<file path="src/rtl/pool_sum.sv">
// Pooling stage after pow: sums every POOL_SIZE accepted samples and emits the
// saturated sum, or the floor-mean when AVERAGE=1, through a valid/ready pair.
module pool_sum #(
    parameter int DATA_WIDTH = 32,
    parameter int FRACTION   = 24,
    parameter int POOL_SIZE  = 4,
    parameter int AVERAGE    = 0
) (
    input  logic                  clk,
    input  logic                  rst,
    output logic                  pool_ready_in,
    input  logic [DATA_WIDTH-1:0] pool_data_in,
    input  logic                  pool_valid_in,
    input  logic                  pool_ready_out,
    output logic [DATA_WIDTH-1:0] pool_data_out,
    output logic                  pool_valid_out
);

    localparam int LOG2  = $clog2(POOL_SIZE);
    localparam int ACC_W = DATA_WIDTH + LOG2;

    // Fixed-point format passes straight through: sums and shifts need no rescale.
    localparam int fraction_unused = FRACTION;

    localparam logic [LOG2-1:0] CNT_LAST = LOG2'(POOL_SIZE - 1);

    localparam logic signed [ACC_W-1:0] SUM_MAX =
        {{(LOG2 + 1){1'b0}}, {(DATA_WIDTH - 1){1'b1}}};
    localparam logic signed [ACC_W-1:0] SUM_MIN =
        {{(LOG2 + 1){1'b1}}, {(DATA_WIDTH - 1){1'b0}}};
    localparam logic [DATA_WIDTH-1:0] OUT_MAX = {1'b0, {(DATA_WIDTH - 1){1'b1}}};
    localparam logic [DATA_WIDTH-1:0] OUT_MIN = {1'b1, {(DATA_WIDTH - 1){1'b0}}};

    logic [LOG2-1:0]          cnt;
    logic signed [ACC_W-1:0]  acc;
    logic signed [ACC_W-1:0]  sum;
    logic signed [ACC_W-1:0]  scaled;
    logic [DATA_WIDTH-1:0]    sat;
    logic                     is_last;
    logic                     take_in;
    logic                     load_out;

    // Handshake: a beat moves on a side only in a cycle where valid && ready are
    // both high. pool_ready_in depends on registered state and pool_ready_out only,
    // and drops solely when the window's final beat would overwrite a stalled result.
    assign is_last       = (cnt == CNT_LAST);
    assign pool_ready_in = !(is_last && pool_valid_out && !pool_ready_out);
    assign take_in       = pool_valid_in && pool_ready_in;
    assign load_out      = take_in && is_last;

    always_comb begin
        sum = acc + {{LOG2{pool_data_in[DATA_WIDTH-1]}}, pool_data_in};
        if (AVERAGE != 0) begin
            scaled = sum >>> LOG2;
        end else begin
            scaled = sum;
        end
        if (scaled > SUM_MAX) begin
            sat = OUT_MAX;
        end else if (scaled < SUM_MIN) begin
            sat = OUT_MIN;
        end else begin
            sat = scaled[DATA_WIDTH-1:0];
        end
    end

    always_ff @(posedge clk) begin
        if (rst) begin
            cnt            <= '0;
            acc            <= '0;
            pool_valid_out <= 1'b0;
            pool_data_out  <= '0;
        end else begin
            if (take_in) begin
                if (is_last) begin
                    cnt <= '0;
                    acc <= '0;
                end else begin
                    cnt <= cnt + LOG2'(1);
                    acc <= sum;
                end
            end
            // A new result and a consume in the same cycle keep valid high.
            if (load_out) begin
                pool_data_out  <= sat;
                pool_valid_out <= 1'b1;
            end else if (pool_valid_out && pool_ready_out) begin
                pool_valid_out <= 1'b0;
            end
        end
    end

endmodule
</file>
<file path="config.mk">
export PLATFORM = asap7
export DESIGN_NAME = pool_sum
export DESIGN_NICKNAME = d
export VERILOG_FILES = /design/src/rtl/pool_sum.sv
export SDC_FILE = /design/constraint.sdc
export NUM_CORES = 1
export LEC_CHECK = 0
export BUFFER_PORTS_ARGS = -buffer_cell BUFx4_ASAP7_75t_R
export CORE_MARGIN = 0.5
export CORE_UTILIZATION = 60
export CORNER = BC
export DETAILED_ROUTE_END_ITERATION = 12
export GPL_ROUTABILITY_DRIVEN = 0
export PLACE_DENSITY = 0.89
export SETUP_SLACK_MARGIN = 20.0
export SYNTH_ARGS = -nofsm -noshare
export SYNTH_HDL_FRONTEND = slang
export SYNTH_SLANG_ARGS = --single-unit
</file>
<file path="constraint.sdc">
# times in ps, capacitances in fF
create_clock -name clk -period 588 [get_ports clk]
set_clock_uncertainty 20 [all_clocks]
set_input_delay 117.6 -clock clk [delete_from_list [all_inputs] [get_ports clk]]
set_output_delay 117.6 -clock clk [all_outputs]
set_load 0.5 [all_outputs]
</file>
== After elaboration in Yosys (flattened, before gate mapping) ==
Cells that the tools add are included.
Word-level totals
  register bits after elaboration: 69
  bits of input ports: 36
  output and inout bits: 34
  logic and storage cells: 23
Cells by class
  $add $sub $neg: 2
  $lt $le $gt $ge: 2
  equality and inequality tests: 1
  muxes and demuxes: 6
  reduce and logical (&&, ||, !) cells: 8
Operator list (count)
  $mux 32: 2
  $add 34x34->34: 1
  $gt 34x32->1 const B: 1
  $lt 34x32->1 const B: 1
  $mux 34: 1
  $logic_and 1x1->1: 5
  $add 2x1->2 const B: 1
  $eq 2x2->1 const B: 1
  $logic_not 1->1: 2
  $mux 1: 2
  $mux 2: 1
  $reduce_bool 2->1: 1

== Logic depth before layout (Yosys ltp) ==
Gate-level depths: netlist of run 1.
  depth after elaboration: 7
  gate-level depth with buffers: 14

== Least setup slack after synthesis of run 1 ==
OpenSTA, ideal clock, no wires.
  path kind: in2reg
  start: input port pool_data_in[0]
  end: register pool_data_out[10]
  setup time: 13.2 ps
  arrival time: 380.5 ps
  slack: 174.3 ps
  stages on the path: 14
  cells stage by stage: INVx1 -> NOR2x1 -> FAx1 -> INVx1 -> OA211x2 -> OA31x2 -> OA211x2 -> OAI21x1 -> AO221x2 -> AO21x1 -> AO21x1 -> AOI21x1 -> BUFx4f -> AOI221x1
Between the ends
  word-level cells in the longest chain between the ends: 4
  elaborated cells on any way between the ends: 5
Ends and longest elaborated chain
  start, declared: line 12  | input logic [DATA_WIDTH-1:0] pool_data_in,
  $add 34x34->34 (*): line 52  | sum = acc + {{LOG2{pool_data_in[DATA_WIDTH-1]}}, pool_data_in};
  $lt 34x32->1: line 60  | end else if (scaled < SUM_MIN) begin
  $mux 32: line 60
  $mux 32 (*): line 58  | if (scaled > SUM_MAX) begin
  end signal, assigned: line 85  | pool_data_out <= sat;
  end, declared: line 15  | output logic [DATA_WIDTH-1:0] pool_data_out,
Every way passes the cells marked *; elsewhere a longest branch is shown, timed or not.
A chain may end at the register's enable or synchronous reset.

== Worst setup path in the final report of run 1 ==
  start: input port pool_data_in[0]
  end: register pool_data_out[17]
The elaborated chain is that of the path after synthesis.

==> results of run 1 <==
## sequential cells by signal, indices dropped and copies added (netlist names)
register	cells
cnt	2
acc	34
pool_data_out	32
pool_valid_out	1
## final timing paths
path | slack (ps) | startpoint | cells past startpoint | end
max | 136 | pool_data_in[0] | 15 | pool_data_out[17]$_SDFFE_PP0P_
min | 22 | pool_data_out[20]$_SDFFE_PP0P_ | 1 | pool_data_out[20]$_SDFFE_PP0P_
max reg2reg | 177 | acc[0]$_SDFFE_PP0P_ | 13 | pool_data_out[17]$_SDFFE_PP0P_
min reg2reg | 22 | pool_data_out[20]$_SDFFE_PP0P_ | 1 | pool_data_out[20]$_SDFFE_PP0P_
## power breakdown
| group | internal, mW | leakage [nW] | switching, mW |
|---|---|---|---|
| sequential | 0.197 | 11.3 | 0.0140 |
| combinational | 0.167 | 50.7 | 0.169 |
| clock | 0.0765 | 1.73 | 0.0746 |
| total | 0.440 | 63.7 | 0.257 |
## placed cells by master (no fill, tap or decap), types with 13 or more instances in the layout
cell	instances
INVx1	78
BUFx4	78
DFFHQNx1	69
AND2x2	65
XNOR2x2	50
AOI221x1	34
AO21x1	27
NOR2x1	23
OR2x2	23
AO22x1	23
OA211x2	21
NAND2x1	21
NAND2x2	20
OA21x2	17
OR3x1	15
AND3x1	15
XOR2x2	13
## routing by layer
metal  part of all wire  routed length [um]  up-vias
M3                 0.52                 879      394
M2                 0.36                 612     3338
M5                0.019                  33        0
M7                    0                   0        -
M6                    0                   0        0
M1                    -                   -     2382
M4                 0.10                 171       60
## worst max-delay path: stages
cell      delay (ps)
BUFx4             17
INVx1             11
NOR2x1            15
FAx1              42
INVx1             10
OA211x2           30
OA31x2            19
OA211x2           25
OAI21x1           13
AO221x2           30
AO21x1            20
AO31x2            53
BUFx6f            33
NAND2x1           10
AOI221x1          12
## cell families (layout without fill, tap and decap cells)
| logic type | after synthesis | after routing | synth area share |
|---|---|---|---|
| AND/OR/NAND/NOR | 198 | 198 | 0.227 |
| AO/OA/AOI/OAI | 196 | 196 | 0.322 |
| buffers and inverters | 106 | 170 | 0.0713 |
| flip-flops | 69 | 69 | 0.238 |
| XOR/XNOR | 68 | 68 | 0.130 |
| adder cells (fa/ha/maj) | 7 | 7 | 0.0117 |
## cell type report
cell class	count	area, um2	share of cell area
Multi-Input combinational cell	469	58.5	0.621
Sequential cell	69	20.1	0.213
Timing Repair Buffer	74	7.54	0.0800
Inverter	80	3.54	0.0376
Tap cell	86	2.51	0.0266
Clock buffer	11	1.59	0.0169
Clock inverter	5	0.467	0.00495
==> results.py, run 1 <==
metrics = {
    "run_status": {
        "run_status": "finished clean",
    },
    "critical_path": {
        "crit_required_ps": 603,
        "wp_data_arrival_ps": 467,
        "startpoint_type": "primary input",
        "worstPathMaxFanout": 12,
        "ws_path_type": "primary input to flop",
        "critPathCaptureType": "flop",
    },
    "timing": {
        "period_needed_ps": 452,
        "fmax_ghz": 2.21,
        "fin_worst_hold_slack_ps": 22.4,
        "setup_viol_count_final": 0,
        "maxSlewHeadroom": 0.616,
        "fin_setup_tns_ps": 0,
        "fin_crit_share": 0.768,
        "final.setup.worst_slack_ps": 136,
        "slew_viol_final": 0,
        "finalHoldViolations": 0,
        "worst_pin_slew_ps": 123,
        "rsz_0062_raised_after_global_routing": "false",
    },
    "final_layout": {
        "final_cell_area_um2": 94.2,
        "fin_nets": 740,
        "final_layout_size_suffix_gt1_frac": 0.465,
        "n_fill_cell": 646,
        "areaGrowthSynthToFinish_pct": 11.4,
        "filler_free_cell_count_of_the_finished_design": 794,
        "num_antenna_cells": 0,
        "layout.core_utilization": 0.686,
    },
    "grt": {
        "number_of_global_route_vias_before_repair": 5810,
        "m4_usage": 0.0348,
        "grt_max_degree": 52,
        "grt_busiest_layer": "M2",
        "track_usage": 0.129,
        "gr-total-overflow": 0,
        "globalRoutem2Util": 0.296,
        "globalRoutem3Util": 0.273,
        "grt_pass1_wl_um": 2740,
    },
    "yosys": {
        "yosysTopAreaCell": "DFFHQNx1",
        "netlist_area_um2": 84.6,
        "yosys_warnings": 1,
        "ys_dominant_reg_cell": "DFFHQNx1",
        "post_synthesis_async_set_or_reset_flop_share": 0,
        "ys_top_cells_by_count": "INVx1 (78), DFFHQNx1 (69), AND2x2 (65)",
        "synth.area.top_cells": "DFFHQNx1 (24%), XNOR2x2 (9.5%), AOI221x1 (8.2%), AND2x2 (6.7%), INVx1 (4.0%)",
        "yosysSeqAreaShare": 0.238,
        "netlist_instances": 644,
        "avgSynthCellArea_um2": 0.131,
        "synth.most_common_cell": "INVx1",
        "synth_seq_cells": 69,
        "yosysTopAreaCellShare": 0.238,
        "synthDistinctLibCells": 52,
        "number_of_nets_in_the_synthesized_netlist": 681,
    },
    "die": {
        "initial_utilization": 0.616,
        "dieArea_um2": 166,
        "core-area_um2": 137,
        "design.portCount": 70,
        "placementRows": 43,
        "fp.dieW_um": 12.9,
        "die_height_um": 12.9,
    },
    "placed_design": {
        "placement.io_buffers": 69,
        "dp_cells": 778,
        "dp_slack_ps": 95.7,
        "place_hpwl_um": 1270,
        "detailed_place.area_um2": 92.2,
    },
    "power_and_ir_drop": {
        "maximum_resistive_drop_on_vdd_uv": 3100,
        "power_per_cell_area_nw_per_um2": 7400,
        "post-layout-total-power_mw": 0.698,
        "power.static_leakage_nw": 63.7,
    },
    "drt": {
        "detail_route.drc_violations": 0,
        "first_iter_violations": 140,
        "detail-route-antenna-nets": 0,
        "first_pass_iters": 4,
        "post_drt_via_cell_ratio": 7.78,
        "totalWireLength_um": 1700,
        "route.vias.total": 6174,
        "avgRoutedWirePerCell_um": 2.13,
    },
    "cts": {
        "clock_tree_from_tritoncts": "built",
        "cts_root_buf": "BUFx4",
        "post_cts_resize_count": 0,
        "max_clock_buf_depth": 2,
        "clock_buffer_count_from_cts": 9,
        "clk_transition_reported_paths_ps": 18,
        "clkLatencyLatePin_ps": 49,
        "cts_hold_buffers": 0,
        "htreeDepth": 3,
        "cts_setup_buffers": 0,
        "clock-sinks": 69,
    },
    "min_path": {
        "worst_hold_check_path_type": "flop to flop",
    },
    "flow_run": {
        "maxCapViolCount": 0,
    },
}
No activity file was read; power rests on OpenSTA's default activity.
==> inputs of run 2 (changes only) <==
- ABC_AREA: default -> 1
- CORE_UTILIZATION: 60 -> 55
- PLACE_DENSITY: 0.89 -> 0.85
- clock period: 588 -> 410 ps (I/O delays scaled with it)
==> results.py, run 2 <==
metrics = {
    "run_status": {
        "run_status": "finished clean",
    },
    "yosys": {
        "synthDistinctLibCells": 27,
        "yosysSeqAreaShare": 0.198,
        "synth.most_common_cell": "INVx1",
        "yosys_warnings": 1,
        "synth_seq_cells": 69,
        "ys_dominant_reg_cell": "DFFHQNx1",
        "netlist_area_um2": 101,
        "yosysTopAreaCellShare": 0.198,
        "netlist_instances": 896,
        "number_of_nets_in_the_synthesized_netlist": 933,
        "ys_top_cells_by_count": "INVx1 (146), NOR2x1 (105), OAI21x1 (102)",
        "yosysTopAreaCell": "DFFHQNx1",
        "post_synthesis_async_set_or_reset_flop_share": 0,
        "synth.area.top_cells": "DFFHQNx1 (20%), OAI21x1 (12%), AOI21x1 (11%), XOR2x2 (9.2%), NOR2x1 (9.1%)",
        "avgSynthCellArea_um2": 0.113,
    },
    "die": {
        "design.portCount": 70,
        "initial_utilization": 0.556,
        "die_height_um": 14.6,
        "core-area_um2": 182,
        "fp.dieW_um": 14.6,
        "dieArea_um2": 212,
        "placementRows": 50,
    },
    "power_and_ir_drop": {
        "power.static_leakage_nw": 74.1,
        "cell_internal_pwr_mw": 0.680,
        "power_per_cell_area_nw_per_um2": 10300,
        "power_frac_clock": 0.223,
        "comb_power_share": 0.505,
        "p_sw_frac": 0.406,
        "pwr-share-seq": 0.272,
        "total_switching_power_mw": 0.465,
        "maximum_resistive_drop_on_vdd_uv": 3130,
    },
    "critical_path": {
        "startpoint_type": "flop",
        "list_of_cells_traversed_by_the_critical_path": "INVx1, NAND2x1, INVx1, FAx1, INVx1, OAI21x1, AOI21x1, NAND2x1, AOI21x1, OAI21x1, NAND3x1, NAND2x2, NAND2x2, AOI21x1, BUFx3, AOI21x1",
        "max_stage_delay_ps": 41,
        "ff2ff_path_depth": 16,
        "crit_required_ps": 427,
        "critPathTopFamily": "compound AO/OA/AOI/OAI gates",
        "worstPathMaxFanout": 16,
        "cp_slowest_cell": "DFFHQNx1",
        "critPathMostFrequentCell": "AOI21x1",
        "critPathBufInv": 4,
        "worstSetupPathDepth": 16,
        "ws_path_type": "flop to flop",
        "wp_data_arrival_ps": 334,
        "critPathCaptureType": "flop",
    },
    "timing": {
        "worst_pin_slew_ps": 98.8,
        "fin_crit_share": 0.772,
        "fin_setup_tns_ps": 0,
        "finalHoldViolations": 0,
        "slew_viol_final": 0,
        "maxSlewHeadroom": 0.691,
        "rsz_0062_raised_after_global_routing": "false",
        "setup_viol_count_final": 0,
        "fin_worst_hold_slack_ps": 24.7,
        "fmax_ghz": 3.16,
        "period_needed_ps": 317,
    },
    "drt": {
        "totalWireLength_um": 1980,
        "avgRoutedWirePerCell_um": 1.87,
        "first_iter_violations": 49,
        "detail-route-antenna-nets": 0,
        "post_drt_via_cell_ratio": 6.78,
        "route.vias.total": 7179,
        "detail_route.drc_violations": 0,
        "first_pass_iters": 2,
    },
    "grt": {
        "grt_pass1_wl_um": 3180,
        "track_usage": 0.118,
        "grt_max_degree": 44,
        "gr-total-overflow": 0,
        "globalRoutem2Util": 0.270,
        "grt_busiest_layer": "M2",
        "number_of_global_route_vias_before_repair": 6743,
        "globalRoutem3Util": 0.253,
        "m4_usage": 0.0230,
    },
    "final_layout": {
        "fin_nets": 991,
        "areaGrowthSynthToFinish_pct": 10.1,
        "max_reg_flops": 34,
        "sequential_cell_area_um2": 20.1,
        "n_fill_cell": 993,
        "layout.cells.most_common_list": "INVx1 (146), NOR2x1 (105), OAI21x1 (102)",
        "final_layout_size_suffix_gt1_frac": 0.282,
        "mostFrequentLayoutCell": "INVx1",
        "num_antenna_cells": 0,
        "largest_regs": "acc x34, pool_data_out x32, cnt x2",
        "multi_input_comb_area_um2": 71.1,
        "regMostFlops": "acc",
    },
    "cts": {
        "clk_transition_reported_paths_ps": 17,
        "post_cts_resize_count": 0,
        "cts_root_buf": "BUFx4",
        "clock-sinks": 69,
        "clock_buffer_count_from_cts": 9,
        "cts_setup_buffers": 0,
        "clock_tree_from_tritoncts": "built",
        "clkLatencyLatePin_ps": 49,
        "htreeDepth": 3,
        "cts_hold_buffers": 0,
        "max_clock_buf_depth": 2,
    },
    "placed_design": {
        "place_hpwl_um": 1620,
        "placement.io_buffers": 69,
    },
    "flow_run": {
        "maxCapViolCount": 0,
    },
    "min_path": {
        "worst_hold_check_path_type": "flop to flop",
        "hold_depth": 2,
    },
}
==> run 2: cell families after synthesis <==
family                     count (synthesis)  synth area share
buffers and inverters                    189             0.101
and+or+nand+nor                          278             0.266
adders and majority gates                  1           0.00201
xor gates and xnor gates                  85             0.135
DFF                                       69             0.198
AOI/OAI and AO/OA                        274             0.298
==> run 2: final timing paths <==
kind         slack [ps]                     startpoint                             to
min                  25  pool_data_out[1]$_SDFFE_PP0P_  pool_data_out[1]$_SDFFE_PP0P_
max reg2reg          93            acc[0]$_SDFFE_PP0P_  pool_data_out[6]$_SDFFE_PP0P_
min reg2reg          25  pool_data_out[1]$_SDFFE_PP0P_  pool_data_out[1]$_SDFFE_PP0P_
max                  93            acc[0]$_SDFFE_PP0P_  pool_data_out[6]$_SDFFE_PP0P_
==> run 2: power by group through the flow <==
stage	Combinational [mW]	Clock (mW)	Sequential, mW
2_1_floorplan	0.523	0	0.313
3_3_place_gp	0.572	0	0.320
3_5_place_dp	0.576	0	0.321
4_1_cts	0.578	0.257	0.311
5_1_grt	0.600	0.264	0.313
6_report	0.578	0.256	0.311
==> run 2: layout make-up <==
| type | count | area share |
|---|---|---|
| well taps | 100 | 0.0261 |
| multi-input cells | 638 | 0.637 |
| flip-flops and latches | 69 | 0.180 |
| clock buffers | 16 | 0.0222 |
| repair buffers | 79 | 0.0714 |
| inverters | 157 | 0.0632 |
==> run 2: through the flow <==
stage,cell area [um2],utilization,cells,worst slack [ps],power [mW]
floorplan,101,-,896,90.9,0.836
global placement,109,0.599,1043,53.7,0.892
detailed placement,109,0.599,1043,49.0,0.897
CTS,112,0.612,1059,96.7,1.15
global route,112,0.612,1059,80.0,1.18
finish,112,0.612,1059,93.3,1.15
==> run 2: per-layer routing <==
layer	vias to the layer above	routed length, um
M7	-	0
M6	0	0
M5	0	33
M4	47	166
M3	341	1020
M2	3883	757
M1	2908	-
==> run 2: tightest hold or removal path: stages, from the launching register on <==
cell and delay (ps):
DFFHQNx1 38, OR3x1 14, OAI21x1 5
==> inputs of run 3 (changes only) <==
- ABC_AREA: 1 -> 0
- CORE_UTILIZATION: 55 -> 60
- PLACE_DENSITY: 0.85 -> 0.89
- clock period: 410 -> 320 ps (I/O delays scaled with it)
==> results.py, run 3 (synthesis results as in run 1) <==
metrics = {
    "final_layout": {
        "fin_nets": 881,
        "layout.core_utilization": 0.785,
        "regMostFlops": "acc",
        "layout.cells.most_common_list": "BUFx3 (131), BUFx4 (78), INVx1 (77)",
        "max_reg_flops": 34,
        "largest_regs": "acc x34, pool_data_out x32, cnt x2",
        "final_layout_size_suffix_gt1_frac": 0.561,
        "num_antenna_cells": 0,
        "areaGrowthSynthToFinish_pct": 27.4,
        "mostFrequentLayoutCell": "BUFx3",
    },
    "grt": {
        "grt_max_degree": 51,
        "gr-total-overflow": 0,
        "globalRoutem3Util": 0.325,
        "m4_usage": 0.0309,
        "grt_pass1_wl_um": 3130,
        "grt_busiest_layer": "M2",
        "number_of_global_route_vias_before_repair": 6697,
        "globalRoutem2Util": 0.329,
        "track_usage": 0.148,
    },
    "timing": {
        "rsz_0062_raised_after_global_routing": "true",
        "worst_pin_slew_ps": 152,
        "fin_crit_share": 1.03,
        "fmax_ghz": 3.02,
        "final.setup.worst_slack_ps": -11.1,
        "slew_viol_final": 0,
        "period_needed_ps": 331,
        "setup_viol_count_final": 33,
        "finalHoldViolations": 0,
        "maxSlewHeadroom": 0.526,
        "fin_setup_tns_ps": -250,
    },
    "cts": {
        "clk_transition_reported_paths_ps": 19,
        "clkLatencyLatePin_ps": 50,
        "clock_tree_from_tritoncts": "built",
        "cts_root_buf": "BUFx4",
        "htreeDepth": 3,
        "max_clock_buf_depth": 2,
        "clock_buffer_count_from_cts": 9,
        "cts_hold_buffers": 0,
        "clock-sinks": 69,
    },
    "critical_path": {
        "list_of_cells_traversed_by_the_critical_path": "NOR2x2, FAx1, INVx1, OA211x2, OA31x2, OA211x2, OAI21x1, AO221x2, AO21x1, AO31x2, BUFx6f, NAND2x2, AOI221x1",
        "startpoint_type": "flop",
        "cp_slowest_cell": "DFFHQNx1",
        "critPathBufInv": 2,
        "rrSetupSlack_ps": -11,
        "ws_path_type": "flop to flop",
        "max_stage_delay_ps": 47,
        "critPathMostFrequentCell": "OA211x2",
        "critPathTopFamily": "compound AO/OA/AOI/OAI gates",
        "critPathCaptureType": "flop",
        "wp_data_arrival_ps": 347,
        "worstPathMaxFanout": 7,
        "critical_path.startpoint": "acc[0]$_SDFFE_PP0P_",
        "crit_required_ps": 336,
        "timing.rr.start": "acc[0]$_SDFFE_PP0P_",
    },
    "die": {
        "die_height_um": 12.9,
        "dieArea_um2": 166,
        "core-area_um2": 137,
        "fp.dieW_um": 12.9,
        "placementRows": 43,
        "design.portCount": 70,
        "initial_utilization": 0.616,
    },
    "power_and_ir_drop": {
        "post-layout-total-power_mw": 1.42,
        "comb_power_share": 0.540,
        "cell_internal_pwr_mw": 0.905,
        "pwr-share-seq": 0.272,
        "power.static_leakage_nw": 76.8,
        "p_sw_frac": 0.364,
        "maximum_resistive_drop_on_vdd_uv": 6250,
        "power_frac_clock": 0.188,
        "power_per_cell_area_nw_per_um2": 13200,
        "total_switching_power_mw": 0.517,
    },
    "placed_design": {
        "placement.io_buffers": 69,
        "place_hpwl_um": 1490,
    },
    "drt": {
        "detail_route.drc_violations": 0,
        "detail-route-antenna-nets": 0,
        "post_drt_via_cell_ratio": 7.56,
        "totalWireLength_um": 2030,
        "first_iter_violations": 140,
        "route.vias.total": 7071,
        "first_pass_iters": 4,
        "avgRoutedWirePerCell_um": 2.17,
    },
    "flow_run": {
        "maxCapViolCount": 0,
    },
    "min_path": {
        "worst_hold_check_path_type": "primary input to flop",
        "min_from": "pool_ready_out",
    },
    "run_status": {
        "violations": "negative setup slack",
        "run_status": "finished with violations",
    },
}
[run 3: cell type report]
type | instances | area (um2)
fillers | 587 | 29.5
multi-input cells | 470 | 59.0
repair buffers | 214 | 20.5
flip-flops and latches | 69 | 20.1
clock buffers | 11 | 1.47
clock inverters | 5 | 0.481
well taps | 86 | 2.51
inverters | 80 | 3.69
[run 3: repair_timing]
item	4_1_cts	5_1_grt
setup buffers	5	9
endpoints found under the setup margin	32	39
pin swaps	29	21
endpoints found under the hold margin	0	0
cloned	1	1
resized for setup	6	7
[run 3: per-stage QoR]
step / hold slack [ps] / cells / area (um2) / setup slack [ps]
finish: 16.7 / 935 / 108 / -11.1
global route: 14.5 / 935 / 108 / -16.4
CTS: 16.6 / 925 / 107 / -8.12
detailed placement: 21.7 / 903 / 104 / -49.2
global placement: 22.4 / 903 / 104 / -43.6
floorplan: 20.7 / 644 / 85.0 / -24.5
[run 3: power groups by stage]
| stage | sequential, mW | combinational, mW | clock, mW |
|---|---|---|---|
| detailed placement | 0.399 | 0.737 | 0 |
| finish | 0.387 | 0.767 | 0.268 |
| global placement | 0.398 | 0.726 | 0 |
| floorplan | 0.397 | 0.554 | 0 |
| CTS | 0.387 | 0.750 | 0.267 |
| global route | 0.388 | 0.789 | 0.278 |
[run 3: metal layers]
metal,wire [um],up-vias,share of wire
M1,-,2667,-
M3,1080,507,0.53
M2,686,3827,0.34
M6,3,0,0.0015
M5,43,3,0.021
M7,0,-,0
M4,219,67,0.11
[run 3: worst paths after layout]
kind,end,depth (start not counted)
min,pool_valid_out$_SDFFE_PP0P_,3
max reg2reg,pool_data_out[12]$_SDFFE_PP0P_,13
max,pool_data_out[12]$_SDFFE_PP0P_,13
min reg2reg,pool_data_out[17]$_SDFFE_PP0P_,1
[run 3: worst min-delay path, cell delays in order]
cell and delay (ps):
BUFx4 15, OA21x2 14, NOR2x1 6
